[src/rtl/led_chain_manchester_encoder.sv]
// led_chain_manchester_encoder
//   Re-encodes forwarded decoded bits as Manchester symbols for the next LED in the chain.
//   A DEPTH-entry bit FIFO absorbs the decoder's bursty strobes. Each popped bit becomes
//   one symbol of 2H cycles, where H = max(half_period, 2) is latched at pop time.
//   Encoding: bit 0 = high half then low half; bit 1 = low half then high half; idle = 0.
//
// Ports
//   clk          system clock, rising edge
//   rst_n        synchronous reset, ACTIVE HIGH (1 = reset) despite the name
//   in_data      decoded bit, valid while in_clk = 1
//   in_clk       one-cycle bit strobe from the decoder
//   in_forward   enqueue qualifier (push = in_clk & in_forward)
//   in_swap      invert the enqueued bit
//   half_period  cycles per half-symbol, clamped to a minimum of 2
//   out          registered Manchester line
//   busy         symbol in progress or FIFO non-empty
//   fill         FIFO occupancy
//   overflow     sticky: a bit was dropped on a full FIFO
module led_chain_manchester_encoder #(
  parameter int unsigned DEPTH = 8
) (
  input  logic                     clk,
  input  logic                     rst_n,
  input  logic                     in_data,
  input  logic                     in_clk,
  input  logic                     in_forward,
  input  logic                     in_swap,
  input  logic [5:0]               half_period,
  output logic                     out,
  output logic                     busy,
  output logic [$clog2(DEPTH):0]   fill,
  output logic                     overflow
);

  localparam int unsigned PtrW = $clog2(DEPTH);
  localparam logic [PtrW:0] FillMax = (PtrW + 1)'(DEPTH);

  typedef enum logic [1:0] {StIdle, StFirst, StSecond} state_e;

  state_e              state_q, state_d;
  logic [5:0]          cnt_q, cnt_d;
  logic [5:0]          h_q, h_d;
  logic                bit_q, bit_d;
  logic [PtrW-1:0]     wr_ptr_q, wr_ptr_d;
  logic [PtrW-1:0]     rd_ptr_q, rd_ptr_d;
  logic [PtrW:0]       fill_q, fill_d;
  logic                ovf_q, ovf_d;
  logic [DEPTH-1:0]    mem_q;

  logic                push, push_bit, full, pop, wr_en;
  logic [5:0]          h_new;

  always_comb begin
    push     = in_clk & in_forward;
    push_bit = in_data ^ in_swap;
    full     = (fill_q == FillMax);
    h_new    = (half_period < 6'd2) ? 6'd2 : half_period;
  end

  // Symbol FSM: pops happen from IDLE or at the last SECOND cycle so symbols abut.
  always_comb begin
    state_d = state_q;
    cnt_d   = cnt_q;
    h_d     = h_q;
    bit_d   = bit_q;
    pop     = 1'b0;

    unique case (state_q)
      StIdle: begin
        if (fill_q != '0) pop = 1'b1;
      end
      StFirst: begin
        if (cnt_q == 6'd0) begin
          cnt_d   = h_q - 6'd1;
          state_d = StSecond;
        end else begin
          cnt_d = cnt_q - 6'd1;
        end
      end
      StSecond: begin
        if (cnt_q == 6'd0) begin
          if (fill_q != '0) pop = 1'b1;
          else              state_d = StIdle;
        end else begin
          cnt_d = cnt_q - 6'd1;
        end
      end
      default: state_d = StIdle;
    endcase

    if (pop) begin
      bit_d   = mem_q[rd_ptr_q];
      h_d     = h_new;
      cnt_d   = h_new - 6'd1;
      state_d = StFirst;
    end
  end

  // FIFO bookkeeping; a pop frees a slot in the same cycle, so push-while-full-with-pop is kept.
  always_comb begin
    wr_en    = push & (~full | pop);
    ovf_d    = ovf_q | (push & full & ~pop);
    wr_ptr_d = wr_en ? wr_ptr_q + 1'b1 : wr_ptr_q;
    rd_ptr_d = pop ? rd_ptr_q + 1'b1 : rd_ptr_q;
    fill_d   = fill_q;
    if (wr_en && !pop)      fill_d = fill_q + 1'b1;
    else if (!wr_en && pop) fill_d = fill_q - 1'b1;
  end

  always_ff @(posedge clk) begin
    if (rst_n) begin
      state_q  <= StIdle;
      cnt_q    <= 6'd0;
      h_q      <= 6'd2;
      bit_q    <= 1'b0;
      wr_ptr_q <= '0;
      rd_ptr_q <= '0;
      fill_q   <= '0;
      ovf_q    <= 1'b0;
    end else begin
      state_q  <= state_d;
      cnt_q    <= cnt_d;
      h_q      <= h_d;
      bit_q    <= bit_d;
      wr_ptr_q <= wr_ptr_d;
      rd_ptr_q <= rd_ptr_d;
      fill_q   <= fill_d;
      ovf_q    <= ovf_d;
    end
  end

  // Storage needs no reset; occupancy is tracked by the pointers and fill.
  always_ff @(posedge clk) begin
    if (!rst_n && wr_en) mem_q[wr_ptr_q] <= push_bit;
  end

  always_comb begin
    out      = (state_q == StFirst) ? ~bit_q : ((state_q == StSecond) & bit_q);
    busy     = (state_q != StIdle) | (fill_q != '0);
    fill     = fill_q;
    overflow = ovf_q;
  end

endmodule

[config.mk]
export PLATFORM = asap7
export DESIGN_NAME = led_chain_manchester_encoder
export DESIGN_NICKNAME = d
export VERILOG_FILES = /design/src/rtl/led_chain_manchester_encoder.sv
export SDC_FILE = /design/constraint.sdc
export NUM_CORES = 1
export LEC_CHECK = 0
export BUFFER_PORTS_ARGS = -buffer_cell BUFx3_ASAP7_75t_R
export CORE_MARGIN = 2
export CORE_UTILIZATION = 30
export CORNER = BC
export CTS_BUF_LIST = BUFx4_ASAP7_75t_R BUFx8_ASAP7_75t_R
export DETAILED_ROUTE_END_ITERATION = 12
export GPL_TIMING_DRIVEN = 0
export PLACE_DENSITY_LB_ADDON = 0.1
export SLEW_MARGIN = 0
export SYNTH_ARGS = -nofsm -noshare
export SYNTH_HDL_FRONTEND = slang
export SYNTH_SLANG_ARGS = --single-unit
export TNS_END_PERCENT = 50
[constraint.sdc]
# times in ps, capacitances in fF
create_clock -name clk -period 230 [get_ports clk]
set_input_delay 23 -clock clk [delete_from_list [all_inputs] [get_ports clk]]
set_output_delay 23 -clock clk [all_outputs]
set_load 0.5 [all_outputs]
[asap7_excerpts/config.mk]
# Some lines of asap7/config.mk
# A value set with ?= is a default, which the design's own settings replace.
export DONT_USE_CELLS          = *x1p*_ASAP7* *xp*_ASAP7*
export DONT_USE_CELLS          += SDF* ICG*
export IO_PLACER_H             ?= M4
export IO_PLACER_V             ?= M5
export PLACE_DENSITY ?= 0.60
export MIN_ROUTING_LAYER       ?= M2
export MIN_CLK_ROUTING_LAYER   ?= M4
export MAX_ROUTING_LAYER       ?= M7
[asap7_excerpts/tech.lef]
# Some lines of asap7/lef/asap7_tech_1x_201209.lef
LAYER M1
  TYPE ROUTING ;
  DIRECTION VERTICAL ;
  PITCH 0.036 ;
  WIDTH 0.018 ;
END M1
LAYER M2
  TYPE ROUTING ;
  DIRECTION HORIZONTAL ;
  WIDTH 0.018 ;
  PITCH 0.045 0.036 ;
END M2
LAYER M3
  TYPE ROUTING ;
  DIRECTION VERTICAL ;
  PITCH 0.036 ;
  WIDTH 0.018 ;
END M3
LAYER M4
  TYPE ROUTING ;
  DIRECTION HORIZONTAL ;
  PITCH 0.048 ;
  WIDTH 0.024 ;
END M4
LAYER M5
  TYPE ROUTING ;
  DIRECTION VERTICAL ;
  PITCH 0.048 ;
  WIDTH 0.024 ;
END M5
LAYER M6
  TYPE ROUTING ;
  DIRECTION HORIZONTAL ;
  PITCH 0.064 ;
  WIDTH 0.032 ;
END M6
LAYER M7
  TYPE ROUTING ;
  DIRECTION VERTICAL ;
  PITCH 0.064 ;
  WIDTH 0.032 ;
  TYPE ROUTING ;
  DIRECTION VERTICAL ;
END M7
# Some lines of asap7/lef/asap7sc7p5t_28_R_1x_220121a.lef
SITE asap7sc7p5t
  CLASS CORE ;
  SIZE 0.054 BY 0.270 ;
END asap7sc7p5t
[asap7_excerpts/setRC.tcl]
# Some lines of asap7/setRC.tcl
# kohm/um and fF/um, for estimates until the routed wires are extracted.
set_layer_rc -layer M2 -resistance 4.62311E-02 -capacitance 1.84542E-01
set_layer_rc -layer M3 -resistance 3.63251E-02 -capacitance 1.53955E-01
set_layer_rc -layer M4 -resistance 2.03083E-02 -capacitance 1.89434E-01
set_layer_rc -layer M5 -resistance 1.93005E-02 -capacitance 1.71593E-01
set_layer_rc -layer M6 -resistance 1.18619E-02 -capacitance 1.76146E-01
set_layer_rc -layer M7 -resistance 1.25311E-02 -capacitance 1.47030E-01
set_wire_rc -signal -resistance 3.23151E-02 -capacitance 1.73323E-01
set_wire_rc -clock -resistance 5.13971E-02 -capacitance 1.44549E-01
[asap7_excerpts/cells.lib]
/* Parts of the Liberty data used for synthesis and timing (excerpt, values as in the source).
   Cells: for some kinds of gate, the type with the most total area after synthesis of run 1. It
   also covers part of the worst setup path after layout of run 1. Delay tables are given for some
   arcs of that path, cut to the rows and columns near its slews and loads. Where several tables fit
   an arc's edges, the slowest sets its delay; tables that set no delay on this path are left out.
   Further tables are examples, with their first few index points only. All files have the units and
   conditions of the first. Everything else is left out. */
/* asap7/lib/NLDM/asap7sc7p5t_AO_RVT_FF_nldm_211120.lib.gz */
library (asap7sc7p5t_AO_RVT_FF_nldm_211120) {
  delay_model : table_lookup;
  capacitive_load_unit (1,ff);
  leakage_power_unit : "1pW";
  time_unit : "1ps";
  voltage_unit : "1V";
  nom_temperature : 0;
  nom_voltage : 0.77;
  operating_conditions (PVT_0P77V_0C) {
    process : 1;
    temperature : 0;
    voltage : 0.77;
  }
  cell (AO21x1_ASAP7_75t_R) {
    area : 0.08748;
    leakage_power () {
      value : 82.0151;
    }
    pin (Y) {
      direction : output;
      function : "(A1 * A2) + (B)";
    }
    pin (A1) {
      direction : input;
      capacitance : 0.620008;
    }
    pin (A2) {
      direction : input;
      capacitance : 0.634173;
    }
    pin (B) {
      direction : input;
      capacitance : 0.634463;
    }
  }
}
/* asap7/lib/NLDM/asap7sc7p5t_INVBUF_RVT_FF_nldm_220122.lib.gz */
library (asap7sc7p5t_INVBUF_RVT_FF_nldm_211120) {
  lu_table_template (delay_template_7x7_x1) {
    variable_1 : input_net_transition;
    variable_2 : total_output_net_capacitance;
  }
  cell (BUFx6f_ASAP7_75t_R) {
    area : 0.1458;
    pin (Y) {
      direction : output;
      function : "A";
      timing () {
        related_pin : "A";
        timing_sense : positive_unate;
        timing_type : combinational;
        cell_fall (delay_template_7x7_x1) {
          index_1 ("20, 40, 80");
          index_2 ("5.76, 11.52");
          values ( \
            "18.0847, 20.795", \
            "22.59, 25.426", \
            "28.9333, 31.9833" \
          );
        }
      }
    }
    pin (A) {
      direction : input;
      capacitance : 1.33316;
    }
  }
  cell (INVx1_ASAP7_75t_R) {
    area : 0.04374;
    leakage_power () {
      value : 32.6162;
    }
    pin (Y) {
      direction : output;
      function : "!A";
    }
    pin (A) {
      direction : input;
      capacitance : 0.683716;
    }
  }
}
/* asap7/lib/NLDM/asap7sc7p5t_OA_RVT_FF_nldm_211120.lib.gz */
library (asap7sc7p5t_OA_RVT_FF_nldm_211120) {
  lu_table_template (delay_template_7x7_x1) {
    variable_1 : input_net_transition;
    variable_2 : total_output_net_capacitance;
  }
  power_lut_template (power_template_7x7_x1) {
    variable_1 : input_transition_time;
    variable_2 : total_output_net_capacitance;
  }
  cell (OA211x2_ASAP7_75t_R) {
    area : 0.11664;
    leakage_power () {
      value : 109.87;
    }
    pin (Y) {
      direction : output;
      function : "(A1 * B * C) + (A2 * B * C)";
      timing () {
        related_pin : "B";
        timing_sense : positive_unate;
        timing_type : combinational;
        when : "(A1 * A2 * C)";
        cell_fall (delay_template_7x7_x1) {
          index_1 ("5, 10");
          index_2 ("1.44, 2.88");
          values ( \
            "25.5709, 28.4498", \
            "27.1545, 30.0301" \
          );
        }
      }
      internal_power () {
        related_pin : "C";
        when : "(!A1 * A2 * B)";
        rise_power (power_template_7x7_x1) {
          index_1 ("5, 10, 20");
          index_2 ("1.44, 2.88, 5.76");
          values ( \
            "0.241871, 0.248194, 0.257926", \
            "0.239628, 0.245737, 0.255553", \
            "0.236844, 0.242005, 0.245015" \
          );
        }
      }
    }
    pin (A1) {
      direction : input;
      capacitance : 0.541166;
    }
    pin (A2) {
      direction : input;
      capacitance : 0.570419;
    }
    pin (B) {
      direction : input;
      capacitance : 0.437017;
    }
    pin (C) {
      direction : input;
      capacitance : 0.447261;
    }
  }
}
/* asap7/lib/NLDM/asap7sc7p5t_SIMPLE_RVT_FF_nldm_211120.lib.gz */
library (asap7sc7p5t_SIMPLE_RVT_FF_nldm_250407) {
  lu_table_template (delay_template_7x7) {
    variable_1 : input_net_transition;
    variable_2 : total_output_net_capacitance;
  }
  cell (FAx1_ASAP7_75t_R) {
    area : 0.20412;
    pin (CON) {
      direction : output;
      function : "(!A * !B) + (!A * !CI) + (!B * !CI)";
      timing () {
        related_pin : "A";
        timing_sense : negative_unate;
        timing_type : combinational;
        when : "(B * !CI)";
        cell_rise (delay_template_7x7) {
          index_1 ("10, 20");
          index_2 ("1.44, 2.88");
          values ( \
            "19.193, 26.6919", \
            "21.6702, 29.188" \
          );
        }
      }
    }
    pin (SN) {
      direction : output;
      function : "(A * B * !CI) + (A * !B * CI) + (!A * B * CI) + (!A * !B * !CI)";
    }
    pin (A) {
      direction : input;
      capacitance : 2.04328;
    }
    pin (B) {
      direction : input;
      capacitance : 2.24198;
    }
    pin (CI) {
      direction : input;
      capacitance : 1.65129;
    }
  }
  cell (NAND2x1_ASAP7_75t_R) {
    area : 0.08748;
    cell_leakage_power : 73.0228;
    leakage_power () {
      value : 73.0228;
    }
    pin (Y) {
      direction : output;
      function : "(!A) + (!B)";
    }
    pin (A) {
      direction : input;
      capacitance : 1.07898;
    }
    pin (B) {
      direction : input;
      capacitance : 1.08055;
    }
  }
  cell (NAND3x2_ASAP7_75t_R) {
    area : 0.2916;
    pin (Y) {
      direction : output;
      function : "(!A) + (!B) + (!C)";
      timing () {
        related_pin : "C";
        timing_sense : negative_unate;
        timing_type : combinational;
        cell_rise (delay_template_7x7) {
          index_1 ("5, 10, 20");
          index_2 ("1.44, 2.88");
          values ( \
            "11.0168, 13.1208", \
            "12.6401, 14.7646", \
            "16.028, 18.1761" \
          );
        }
      }
    }
    pin (A) {
      direction : input;
      capacitance : 2.8911;
    }
    pin (B) {
      direction : input;
      capacitance : 2.82094;
    }
    pin (C) {
      direction : input;
      capacitance : 2.6173;
    }
  }
}
/* asap7/lib/NLDM/asap7sc7p5t_SEQ_RVT_FF_nldm_220123.lib */
library (asap7sc7p5t_SEQ_RVT_FF_nldm_220123) {
  lu_table_template (delay_template_7x7) {
    variable_1 : input_net_transition;
    variable_2 : total_output_net_capacitance;
  }
  power_lut_template (passive_power_template_7x1) {
    variable_1 : input_transition_time;
  }
  cell (DFFHQNx1_ASAP7_75t_R) {
    area : 0.2916;
    leakage_power () {
      value : 150.698;
    }
    pin (QN) {
      direction : output;
      function : "IQN";
      timing () {
        related_pin : "CLK";
        timing_sense : non_unate;
        timing_type : rising_edge;
        cell_fall (delay_template_7x7) {
          index_1 ("10, 20, 40");
          index_2 ("0.72, 1.44, 2.88, 5.76");
          values ( \
            "33.746, 37.3171, 43.095, 51.954", \
            "36.461, 40.0331, 45.8049, 54.6668", \
            "40.3932, 43.9543, 49.7248, 58.5865" \
          );
        }
      }
    }
    pin (CLK) {
      direction : input;
      capacitance : 0.52201;
      internal_power () {
        when : "(!D * !QN)";
        fall_power (passive_power_template_7x1) {
          index_1 ("5, 10");
          values ( \
            "0.729938, 0.724046" \
          );
        }
      }
    }
    pin (D) {
      direction : input;
      capacitance : 0.62135;
    }
    ff (IQN,IQNN) {
      clocked_on : "CLK";
      next_state : "!D";
    }
  }
}
# ---- The excerpt's cells in the synthesized netlist of run 1
# cell_type count total_area_um2
set synth_cells_by_type {}
lappend synth_cells_by_type {DFFHQNx1 34 9.914}
lappend synth_cells_by_type {OA211x2 16 1.866}
lappend synth_cells_by_type {NAND2x1 21 1.837}
lappend synth_cells_by_type {AO21x1 16 1.400}
lappend synth_cells_by_type {INVx1 32 1.400}
lappend synth_cells_by_type {BUFx6f 6 0.875}
lappend synth_cells_by_type {FAx1 1 0.204}
lappend synth_cells_by_type {{types not in the excerpt (32)} 137 15.571}
lappend synth_cells_by_type {total 263 33.067}

# ---- Slew, load and delay along the final worst setup path of run 1
# Loads are pin plus wire capacitance. Wire resistance can move a delay away from a plain table lookup.
dict set report layout_launch {
  kind {flip-flop to flip-flop}
  launch_clk_at_ps 41.0
}
# cell_type pins edges input_wire_delay_ps input_transition_ps fanout output_load_fF cell_delay_ps
set layout_arcs {}
lappend layout_arcs {DFFHQNx1 {CLK -> QN} {rise -> fall} 0.0 15.9 2 2.52 43.1}
lappend layout_arcs {BUFx6f {A -> Y} {fall -> fall} 0.2 23.4 6 7.57 19.5}
lappend layout_arcs {NAND3x2 {C -> Y} {fall -> rise} 0.7 10.9 3 2.79 14.9}
lappend layout_arcs {OAI21x1 {A2 -> Y} {rise -> fall} 0.3 18.7 2 1.43 9.9}
lappend layout_arcs {AO21x2 {B -> Y} {fall -> fall} 0.1 13.4 2 2.98 22.6}
lappend layout_arcs {FAx1 {A -> CON} {fall -> rise} 0.2 12.1 2 2.00 22.6}
lappend layout_arcs {BUFx3 {A -> Y} {rise -> rise} 0.1 38.6 3 2.23 20.0}
lappend layout_arcs {INVx1 {A -> Y} {rise -> fall} 0.2 8.8 1 0.47 4.9}
lappend layout_arcs {OA211x2 {B -> Y} {fall -> fall} 0.0 5.0 2 2.49 27.6}
lappend layout_arcs {OA21x2 {A2 -> Y} {fall -> fall} 0.3 14.0 1 0.71 18.2}
lappend layout_arcs {OA21x2 {A1 -> Y} {fall -> fall} 0.1 6.2 1 0.85 16.2}
dict set report layout_path_end {
  arrival_ps 262.8
  t_required_ps 271.0
  setup_slack_ps 8.2
}

==> metrics.cfg, run 1 <==
[hold_path]
worstHoldPathType=primary input to flip-flop

[place]
postPlaceCellArea_um2=36.9
hpwl_um=541
numPortBuffers=18
gp_congestion=0.511

[setup_path]
path_max_fanout=6
max_stage_delay_ps=43
crit_path_end=fill[2]
path_cells=BUFx6f > NAND3x2 > OAI21x1 > AO21x2 > FAx1 > BUFx3 > INVx1 > OA211x2 > OA21x2 > OA21x2
critPathKind=flip-flop to flip-flop
startpoint_type=flip-flop
reg2reg_from=fill[2]
required_ps=271
r2r_setup_slack_ps=8
worstPathArrival_ps=263
r2r_cells=10
endpoint_kind=flip-flop
cpMaxStageDelayCell=DFFHQNx1
worstReg2RegEnd=fill[2]
cp-startpoint=fill[2]
crit_top_cell=OA21x2

[timing]
finalSetupViolations=0
timing.final.crit_share_pct=96.4
drv_slew=0
rsz0062_at_grt=false
fmax_mhz=4510
slew_headroom_pct=84.5
worst_pin_slew_ps=49.6
hold_violations=0
clock-skew-final_ps=2.56
finalSetupTns_ps=0
fin_crit_ps=222

[global_routing]
grt_max_degree=11
overflow=0
grt_pass1_vias=2288
track_usage_pct=4.34
grt_first_pass_wirelength_um=1180

[die]
core_um2=107
start_util_pct=30.9
die_h_um=14.5
dieArea_um2=210
die_w_um=14.5
row_count=38
io_pins=19

[synth]
yosysSeqAreaShare_pct=30.0
async_flop_share_pct=0
synth_seq_cells=34
ys_types=39
synth_area_um2=33.1
yosysMostFrequentCell=DFFHQNx1
yosys-top-cells-count=DFFHQNx1 (34), INVx1 (32), NAND2x1 (21), AO21x1 (16), OA211x2 (16)
synthFlopType=DFFHQNx1
synth_nets=276
yosysTopAreaCell=DFFHQNx1
postSynthCellCount=263
synthTopCellsByArea=DFFHQNx1 (30%), OA211x2 (5.6%), NAND2x1 (5.6%)
avgSynthCellArea_um2=0.126
synth_top_area_share_pct=30.0
yosysWarnings=1

[drt]
drtPass1Iterations=2
dr.first_iter.drc_count=76
dr_total_vias=2457
m4_length_um=38
avgRoutedWirePerCell_um=1.98
drtAntennaViolNets=0
viasPerCell=6.53
highest_layer=M5
drc_errors=0
wl_m2_um=339
wirelength_um=745
wl_m3_um=350

[layout]
fillers=555
syn_to_final_growth_pct=17.3
fin_nets=312
drive_above_1_share_pct=42.7
postLayoutCellArea_um2=38.8
diodes=0
utilization_pct=36.3

[clock_network]
cts_root_buf=BUFx4
clk_pin_slew_ps=17
clkLatencyLatePin_ps=42
clkSinkCount=34
cts_tree=done
clockBufferDepth=2
hold_buffers=0
cts_buffers=5
htreeDepth=2

[power]
pwr_density_cell_mw_per_mm2=38300
p_total_mw=1.48
p_leak_nw=25.4
vdd_drop_max_uv=10700

[run]
maxCapViolations=0

[outcome]
status=finished clean

## repair_timing
action	in CTS	in global routing
gates resized for setup	4	6
setup endpoints to repair	3	2
pin swaps	4	7
setup buffers	13	2
## stage by stage
step / instances / hold WS [ps] / setup slack (ps)
4_1_cts: 377 / 1.37 / -9.67
2_1_floorplan: 263 / 34.1 / -30.9
3_5_place_dp: 357 / 36.9 / -43.5
6_report: 376 / 2.17 / 8.21
5_1_grt: 376 / 0.132 / 1.87
3_3_place_gp: 357 / 36.4 / -43.5
## critical path: cells and delay by family (launching register included)
family	cells	cell delay, ps
flip-flops	1	43
adder cells (fa/ha/maj)	1	23
AO/OA/AOI/OAI	5	95
buffers and inverters	3	44
AND/OR/NAND/NOR	1	15
## sequential cells by signal, indices dropped and copies added (netlist names)
name / flops
h_q: 6
fill: 4
rd_ptr_q: 3
wr_ptr_q: 3
cnt_q: 6
overflow: 1
mem_q: 8
state_q: 2
bit_q: 1
## layer usage
metal	vias to the layer above	global-route usage, %
M7	-	0
M1	1009	-
M2	1354	10.1
M6	0	0
M4	17	1.40
M5	0	1.11
M3	77	8.40
## cell type report
type | instances | area (um^2) | share of cell area (%)
buffer | 12 | 1.06 | 2.74
clock buffer | 7 | 0.787 | 2.03
clock inverter | 1 | 0.0583 | 0.150
inverter | 32 | 1.43 | 3.68
multi-input combinational | 181 | 20.3 | 52.4
sequential | 34 | 9.97 | 25.7
tap | 76 | 2.22 | 5.71
timing repair buffer | 33 | 2.95 | 7.59
## layout by cell type (no fill, tap or decap), drive strengths merged, types with 3 or more instances in the layout
master / n
DFFHQN: 34
OA211: 16
OR5: 5
AND4: 8
OA21: 12
NOR2: 10
XOR2: 4
AND5: 8
INV: 33
AOI21: 10
AO221: 3
XNOR2: 8
OR4: 8
NAND2: 22
AO21: 16
AND3: 9
AND2: 13
BUF: 52
OR3: 11
## cells by family (layout without fill, tap and decap cells)
logic type                 Yosys count  in the layout  synth area share (%)
AOI/OAI and AO/OA                   69             69                  24.3
adders and majority gates            1              1                 0.617
DFF                                 34             34                  30.0
buffers and inverters               48             85                  9.22
and+or+nand+nor                     99             99                  30.1
xor gates and xnor gates            12             12                  5.82
## worst min-delay path by stage
stage | start | endpoint | slack [ps] | cells after the start
final | half_period[2] | h_q[2] | 2 | 2
after global routing | half_period[2] | h_q[2] | 0.1 | 2
after CTS | half_period[2] | h_q[2] | 1 | 2
after detailed placement | overflow | overflow | 37 | 1
after global placement | mem_q[3] | mem_q[3] | 36 | 1
after floorplan | half_period[2] | h_q[2] | 34 | 1
## report_power, final
group | switching (mW) | internal [mW] | leakage, nW
Sequential | 0.0598 | 0.351 | 5.43
Clock | 0.0803 | 0.0831 | 0.641
Combinational | 0.430 | 0.480 | 19.4
Total | 0.570 | 0.914 | 25.4
No activity file was read; power rests on OpenSTA's default activity.
==> run 2, diff against run 1 <==
Clock period 230 ps to 210 ps, I/O delays scaled along.
==> run 2 against run 1 <==
Compared with the run above:
- the flow now finishes with violations (negative setup slack)
- worst setup slack got worse by 19 ps
- final area increased by 1.3%
- first-iteration DRC count increased by 25%
- register-to-register slack got worse by 19 ps
- global-route usage unchanged
- critical path depth decreased by 1
- routed wire length increased by 0.40%
- sequential share of layout area decreased by 0.33 points
- final cell count increased by 1.6%
- clock skew increased by 0.064 ps
- clock power increased by 9.8%
- worst hold slack got worse by 1.0 ps
- critical endpoint unchanged
==> metrics.cfg, run 2 (synthesis gave the netlist of run 1 again) <==
[outcome]
status=complete, but fails checks
violations=negative setup slack

[hold_path]
worstHoldPathType=primary input to flip-flop
min_path_cells=2  ; unchanged
hp-start=half_period[3]

[power]
p_total_mw=1.64  ; +10%
p_leak_nw=25.9  ; +1.9%
vdd_drop_max_uv=11200  ; +4.5%
pwr_density_cell_mw_per_mm2=41700  ; +9.0%

[layout]
largest_reg_flops=8  ; unchanged
drive_above_1_share_pct=44.4  ; +1.8 points
fillers=556  ; +0.18%
regMostFlops=mem_q
syn_to_final_growth_pct=18.9
reg_top3=mem_q x8, cnt_q x6, h_q x6
fin_nets=318  ; +1.9%
diodes=0  ; unchanged
final_common_cell=BUFx3
layout_common_cells=BUFx3 (38), INVx1 (30), DFFHQNx1 (30), NAND2x1 (21), OA211x2 (16)

[setup_path]
critPathKind=flip-flop to flip-flop
crit_path_end=fill[2]
startpoint_type=flip-flop
critical_path_depth=9  ; -1
path_buf_inv=2  ; -1
worstPathArrival_ps=260  ; -3 ps
r2r_setup_slack_ps=-11  ; -19 ps
cpMaxStageDelayCell=DFFHQNx1
endpoint_kind=flip-flop
reg2reg_from=cnt_q[5]
r2r_cells=9  ; -1
path_cells=AND2x4 > AO21x2 > AO21x2 > FAx1 > BUFx3 > INVx2 > OA211x2 > OA21x2 > OA21x2
crit_family=compound AO/OA/AOI/OAI gates
required_ps=250  ; -21 ps
path_max_fanout=5  ; -1
max_stage_delay_ps=45  ; +2 ps
cp-startpoint=cnt_q[5]
worstReg2RegEnd=fill[2]

[drt]
drtAntennaViolNets=0  ; unchanged
dr.first_iter.drc_count=95  ; +25%
viasPerCell=6.52  ; -0.17%
dr_total_vias=2492  ; +1.4%
avgRoutedWirePerCell_um=1.96  ; -1.2%
wirelength_um=748  ; +0.40%
drtPass1Iterations=2  ; unchanged
drc_errors=0  ; unchanged

[global_routing]
grt_pass1_vias=2294  ; +0.26%
grt_max_degree=11  ; unchanged
overflow=0  ; unchanged
track_usage_pct=4.34  ; unchanged
grt_first_pass_wirelength_um=1180  ; +0.17%

[place]
pre_cts_ws_ps=-63.5  ; -20.0 ps
numPortBuffers=18  ; unchanged
hpwl_um=541  ; unchanged
gp_congestion=0.511  ; unchanged

[timing]
rsz0062_at_grt=true
hold_violations=0  ; unchanged
drv_slew=0  ; unchanged
fin_crit_ps=221  ; -1.11 ps
fmax_mhz=4530  ; +0.50%
clock-skew-final_ps=2.62  ; +0.0642 ps
finalSetupViolations=2  ; +2
slew_headroom_pct=85.2  ; +0.72 points
setup_ws_ps=-10.7  ; -18.9 ps
worst_pin_slew_ps=47.3  ; -2.32 ps
timing.final.crit_share_pct=105  ; +8.7 points
fin_hold_ws_ps=1.13  ; -1.04 ps

[clock_network]
clkLatencyLatePin_ps=42  ; about the same
clockBufferDepth=2  ; unchanged
cts_root_buf=BUFx4
clkSinkCount=34  ; unchanged
clk_pin_slew_ps=17  ; about the same
cts_buffers=5  ; unchanged
cts_tree=done
htreeDepth=2  ; unchanged

[die]
die_h_um=14.5  ; unchanged
row_count=38  ; unchanged
core_um2=107  ; unchanged
die_w_um=14.5  ; unchanged
dieArea_um2=210  ; unchanged
start_util_pct=30.9  ; unchanged
io_pins=19  ; unchanged

[run]
maxCapViolations=0  ; unchanged

==> run 2: cell types whose count changed in the layout (fill, tap and decap cells not counted), sizes merged <==
cell and delta:
BUF +6
==> run 2: area by class of cell <==
cell class / count / area (um^2) / share of cell area (%)
inverters: 32 / 1.44 / 3.67
multi-input cells: 181 / 20.3 / 51.7
clock buffers: 7 / 0.787 / 2.00
clock inverters: 1 / 0.0583 / 0.148
repair buffers: 39 / 3.43 / 8.72
plain buffers: 12 / 1.06 / 2.71
flip-flops and latches: 34 / 9.97 / 25.4
well taps: 76 / 2.22 / 5.64
==> run 2: worst reg2reg max path: stages, from the launching register on <==
cell and delay, ps:
DFFHQNx1 45, AND2x4 22, AO21x2 20, AO21x2 22, FAx1 23, BUFx3 21
INVx2 4, OA211x2 27, OA21x2 18, OA21x2 16
==> run 2: power by group <==
part | internal, mW | leakage, nW | total (mW) | switching (mW)
logic | 0.536 | 19.8 | 1.01 | 0.474
registers | 0.385 | 5.43 | 0.450 | 0.0658
clock network | 0.0911 | 0.641 | 0.179 | 0.0883
==> run 2: repair_timing <==
action                                 in CTS  in global routing
hold buffers                                1                  2
resized for setup                           6                  7
setup buffers                              13                  6
endpoints found under the hold margin       1                  2
setup endpoints to repair                   4                 17
pin swaps                                   4                  9
==> run 2: how the worst min path moves through the flow <==
stage	endpoint	slack [ps]
2_1_floorplan	h_q[2]	32
3_3_place_gp	mem_q[3]	36
3_5_place_dp	overflow	37
4_1_cts	h_q[3]	0.7
5_1_grt	h_q[3]	0.2
6_report	h_q[3]	1
==> run 2: stage by stage <==
step,std cells,instance area [um^2],setup TNS (ps),utilization (%)
after CTS,378,38.9,-55.6,36.4
after global placement,357,36.9,-190,34.5
after global routing,382,39.3,-33.4,36.8
after floorplan,263,33.1,-121,-
final,382,39.3,-19.3,36.8
after detailed placement,357,36.9,-184,34.5
==> run 2: metal layers <==
| layer | vias up | routed length [um] | GRT usage (%) |
|---|---|---|---|
| M3 | 75 | 355 | 8.40 |
| M1 | 1021 | - | - |
| M5 | 0 | 15 | 1.11 |
| M2 | 1381 | 341 | 10.1 |
| M6 | 0 | 0 | 0 |
| M7 | - | 0 | 0 |
| M4 | 15 | 36 | 1.38 |
==> run 3, diff against run 2 <==
Settings changed: PLACE_DENSITY_LB_ADDON 0.1 to 0.08.
==> run 3 against run 2 <==
Compared with the run above:
- the run still ends with negative setup slack unresolved
- worst hold slack better by 1.6 ps
- routed wire length up 0.67%
- largest power group unchanged
- clock power hardly changed
- power is 0.27% higher
- critical path depth unchanged
==> metrics.cfg, run 3 (synthesis gave the netlist of run 1 again) <==
[setup_path]
endpoint_kind=flip-flop
path_max_fanout=4  ; -1
r2r_cells=9  ; unchanged
r2r_setup_slack_ps=-22  ; -12 ps
worstReg2RegEnd=fill[2]
startpoint_type=flip-flop
required_ps=252  ; +3 ps
worstPathArrival_ps=275  ; +15 ps
critPathKind=flip-flop to flip-flop
reg2reg_from=fill[0]

[drt]
wirelength_um=753  ; +0.67%
wl_m2_um=319  ; -6.5%
avgRoutedWirePerCell_um=1.98  ; +0.93%
drtAntennaViolNets=0  ; unchanged
viasPerCell=6.53  ; about the same
dr.first_iter.drc_count=43  ; -55%
dr_total_vias=2487  ; -0.20%
drtPass1Iterations=2  ; unchanged
wl_m3_um=373  ; +5.1%
drc_errors=0  ; unchanged
m4_length_um=43  ; +19%

[die]
start_util_pct=30.9  ; unchanged
core_um2=107  ; unchanged
io_pins=19  ; unchanged
die_w_um=14.5  ; unchanged
die_h_um=14.5  ; unchanged
dieArea_um2=210  ; unchanged
row_count=38  ; unchanged

[layout]
regArea_um2=9.96  ; -0.15%
postLayoutCellArea_um2=39.1  ; -0.41%
largest_reg_flops=8  ; unchanged
diodes=0  ; unchanged
final_common_cell=BUFx3
syn_to_final_growth_pct=18.4
reg_top3=mem_q x8, cnt_q x6, h_q x6
multiInputGateArea_um2=20.3  ; -0.14%
fin_nets=317  ; -0.31%
final_cells=381  ; -0.26%
layout_common_cells=BUFx3 (35), INVx1 (31), DFFHQNx1 (31), NAND2x1 (21), OA211x2 (16)
fillers=571  ; +2.7%
drive_above_1_share_pct=43.3  ; -1.2 points
regMostFlops=mem_q

[outcome]
violations=negative setup slack
status=complete, but fails checks

[timing]
finalSetupViolations=2  ; unchanged
slew_headroom_pct=85.0  ; -0.17 points
worst_pin_slew_ps=47.9  ; +0.553 ps
drv_slew=0  ; unchanged
setup_ws_ps=-22.5  ; -11.8 ps
fmax_mhz=4300  ; -5.1%
timing.final.crit_share_pct=111  ; +5.6 points
rsz0062_at_grt=true
fin_crit_ps=232  ; +11.8 ps
clock-skew-final_ps=3.45  ; +0.828 ps
hold_violations=0  ; unchanged

[clock_network]
clk_pin_slew_ps=17  ; about the same
clockBufferDepth=2  ; unchanged
clkSinkCount=34  ; unchanged
htreeDepth=2  ; unchanged
clkLatencyLatePin_ps=43  ; about the same
cts_root_buf=BUFx4
cts_buffers=5  ; unchanged
cts_tree=done

[run]
maxCapViolations=0  ; unchanged

[global_routing]
grt_max_degree=12  ; +1
track_usage_pct=4.36  ; +0.025 points
grt_pass1_vias=2340  ; +2.0%
grt_first_pass_wirelength_um=1190  ; +0.76%
overflow=0  ; unchanged

[power]
vdd_drop_max_uv=13600  ; +22%
pwr_density_cell_mw_per_mm2=42000  ; +0.68%
p_leak_nw=25.6  ; -1.3%

[place]
pre_cts_ws_ps=-63.1  ; +0.399 ps
dp_cells=357  ; unchanged
hpwl_um=543  ; +0.24%
gp_congestion=0.509  ; -0.31%
postPlaceCellArea_um2=36.9  ; unchanged
numPortBuffers=18  ; unchanged

[hold_path]
whs_endpoint=h_q[5]
min_path_cells=2  ; unchanged
worstHoldPathType=primary input to flip-flop
hp-start=half_period[5]

run 3: how the worst max path moves through the flow:
stage / start / end / slack (ps) / cells past startpoint
after floorplan: fill[2] / fill[3] / -51 / 11
after global placement: cnt_q[0] / fill[3] / -64 / 10
after detailed placement: cnt_q[0] / fill[3] / -63 / 10
after CTS: cnt_q[1] / fill[2] / -31 / 10
after global routing: fill[2] / fill[2] / -29 / 10
final: fill[0] / fill[2] / -22 / 9
run 3: repair_timing:
action	4_1_cts	5_1_grt
resized for setup	8	5
endpoints found under the setup margin	4	23
gates cloned	0	1
endpoints found under the hold margin	1	2
setup buffers	12	5
hold buffers	1	2
pin swaps	8	9
run 3: layout make-up:
class	instances	share of cell area, %
repair buffers	38	8.42
flip-flops and latches	34	25.4
well taps	76	5.66
clock inverters	2	0.372
multi-input cells	181	51.9
plain buffers	12	2.87
clock buffers	6	1.75
inverters	32	3.61
run 3: critical path, cell delays in order (launching register included):
cell and delay, ps:
DFFHQNx1 49, AND4x2 35, NOR2x2 10, AO21x2 25
FAx1 23, BUFx3 20, INVx1 5, OA211x2 29
OA21x2 18, OA21x2 16
run 3: metal layers:
| metal | vias to the layer above | part of all wire (%) | global-route usage (%) |
|---|---|---|---|
| M4 | 13 | 5.7 | 1.49 |
| M2 | 1363 | 42 | 9.50 |
| M6 | 0 | 0 | 0 |
| M5 | 0 | 2.3 | 1.05 |
| M1 | 1020 | - | - |
| M7 | - | 0 | 0 |
| M3 | 91 | 50 | 9.01 |
run 3: through the flow:
step | hold WS [ps] | setup TNS, ps | utilization [%] | power, mW
2_1_floorplan | 32.1 | -121 | - | 1.27
3_5_place_dp | 36.7 | -173 | 34.5 | 1.40
5_1_grt | 0.698 | -55.2 | 36.6 | 1.71
6_report | 2.69 | -39.0 | 36.6 | 1.64
3_3_place_gp | 36.5 | -195 | 34.5 | 1.40
4_1_cts | 0.436 | -145 | 36.3 | 1.64
run 3: power breakdown:
part,internal [mW],switching [mW]
combinational,0.544,0.474
clock,0.0829,0.0947
sequential,0.383,0.0644
total,1.01,0.633
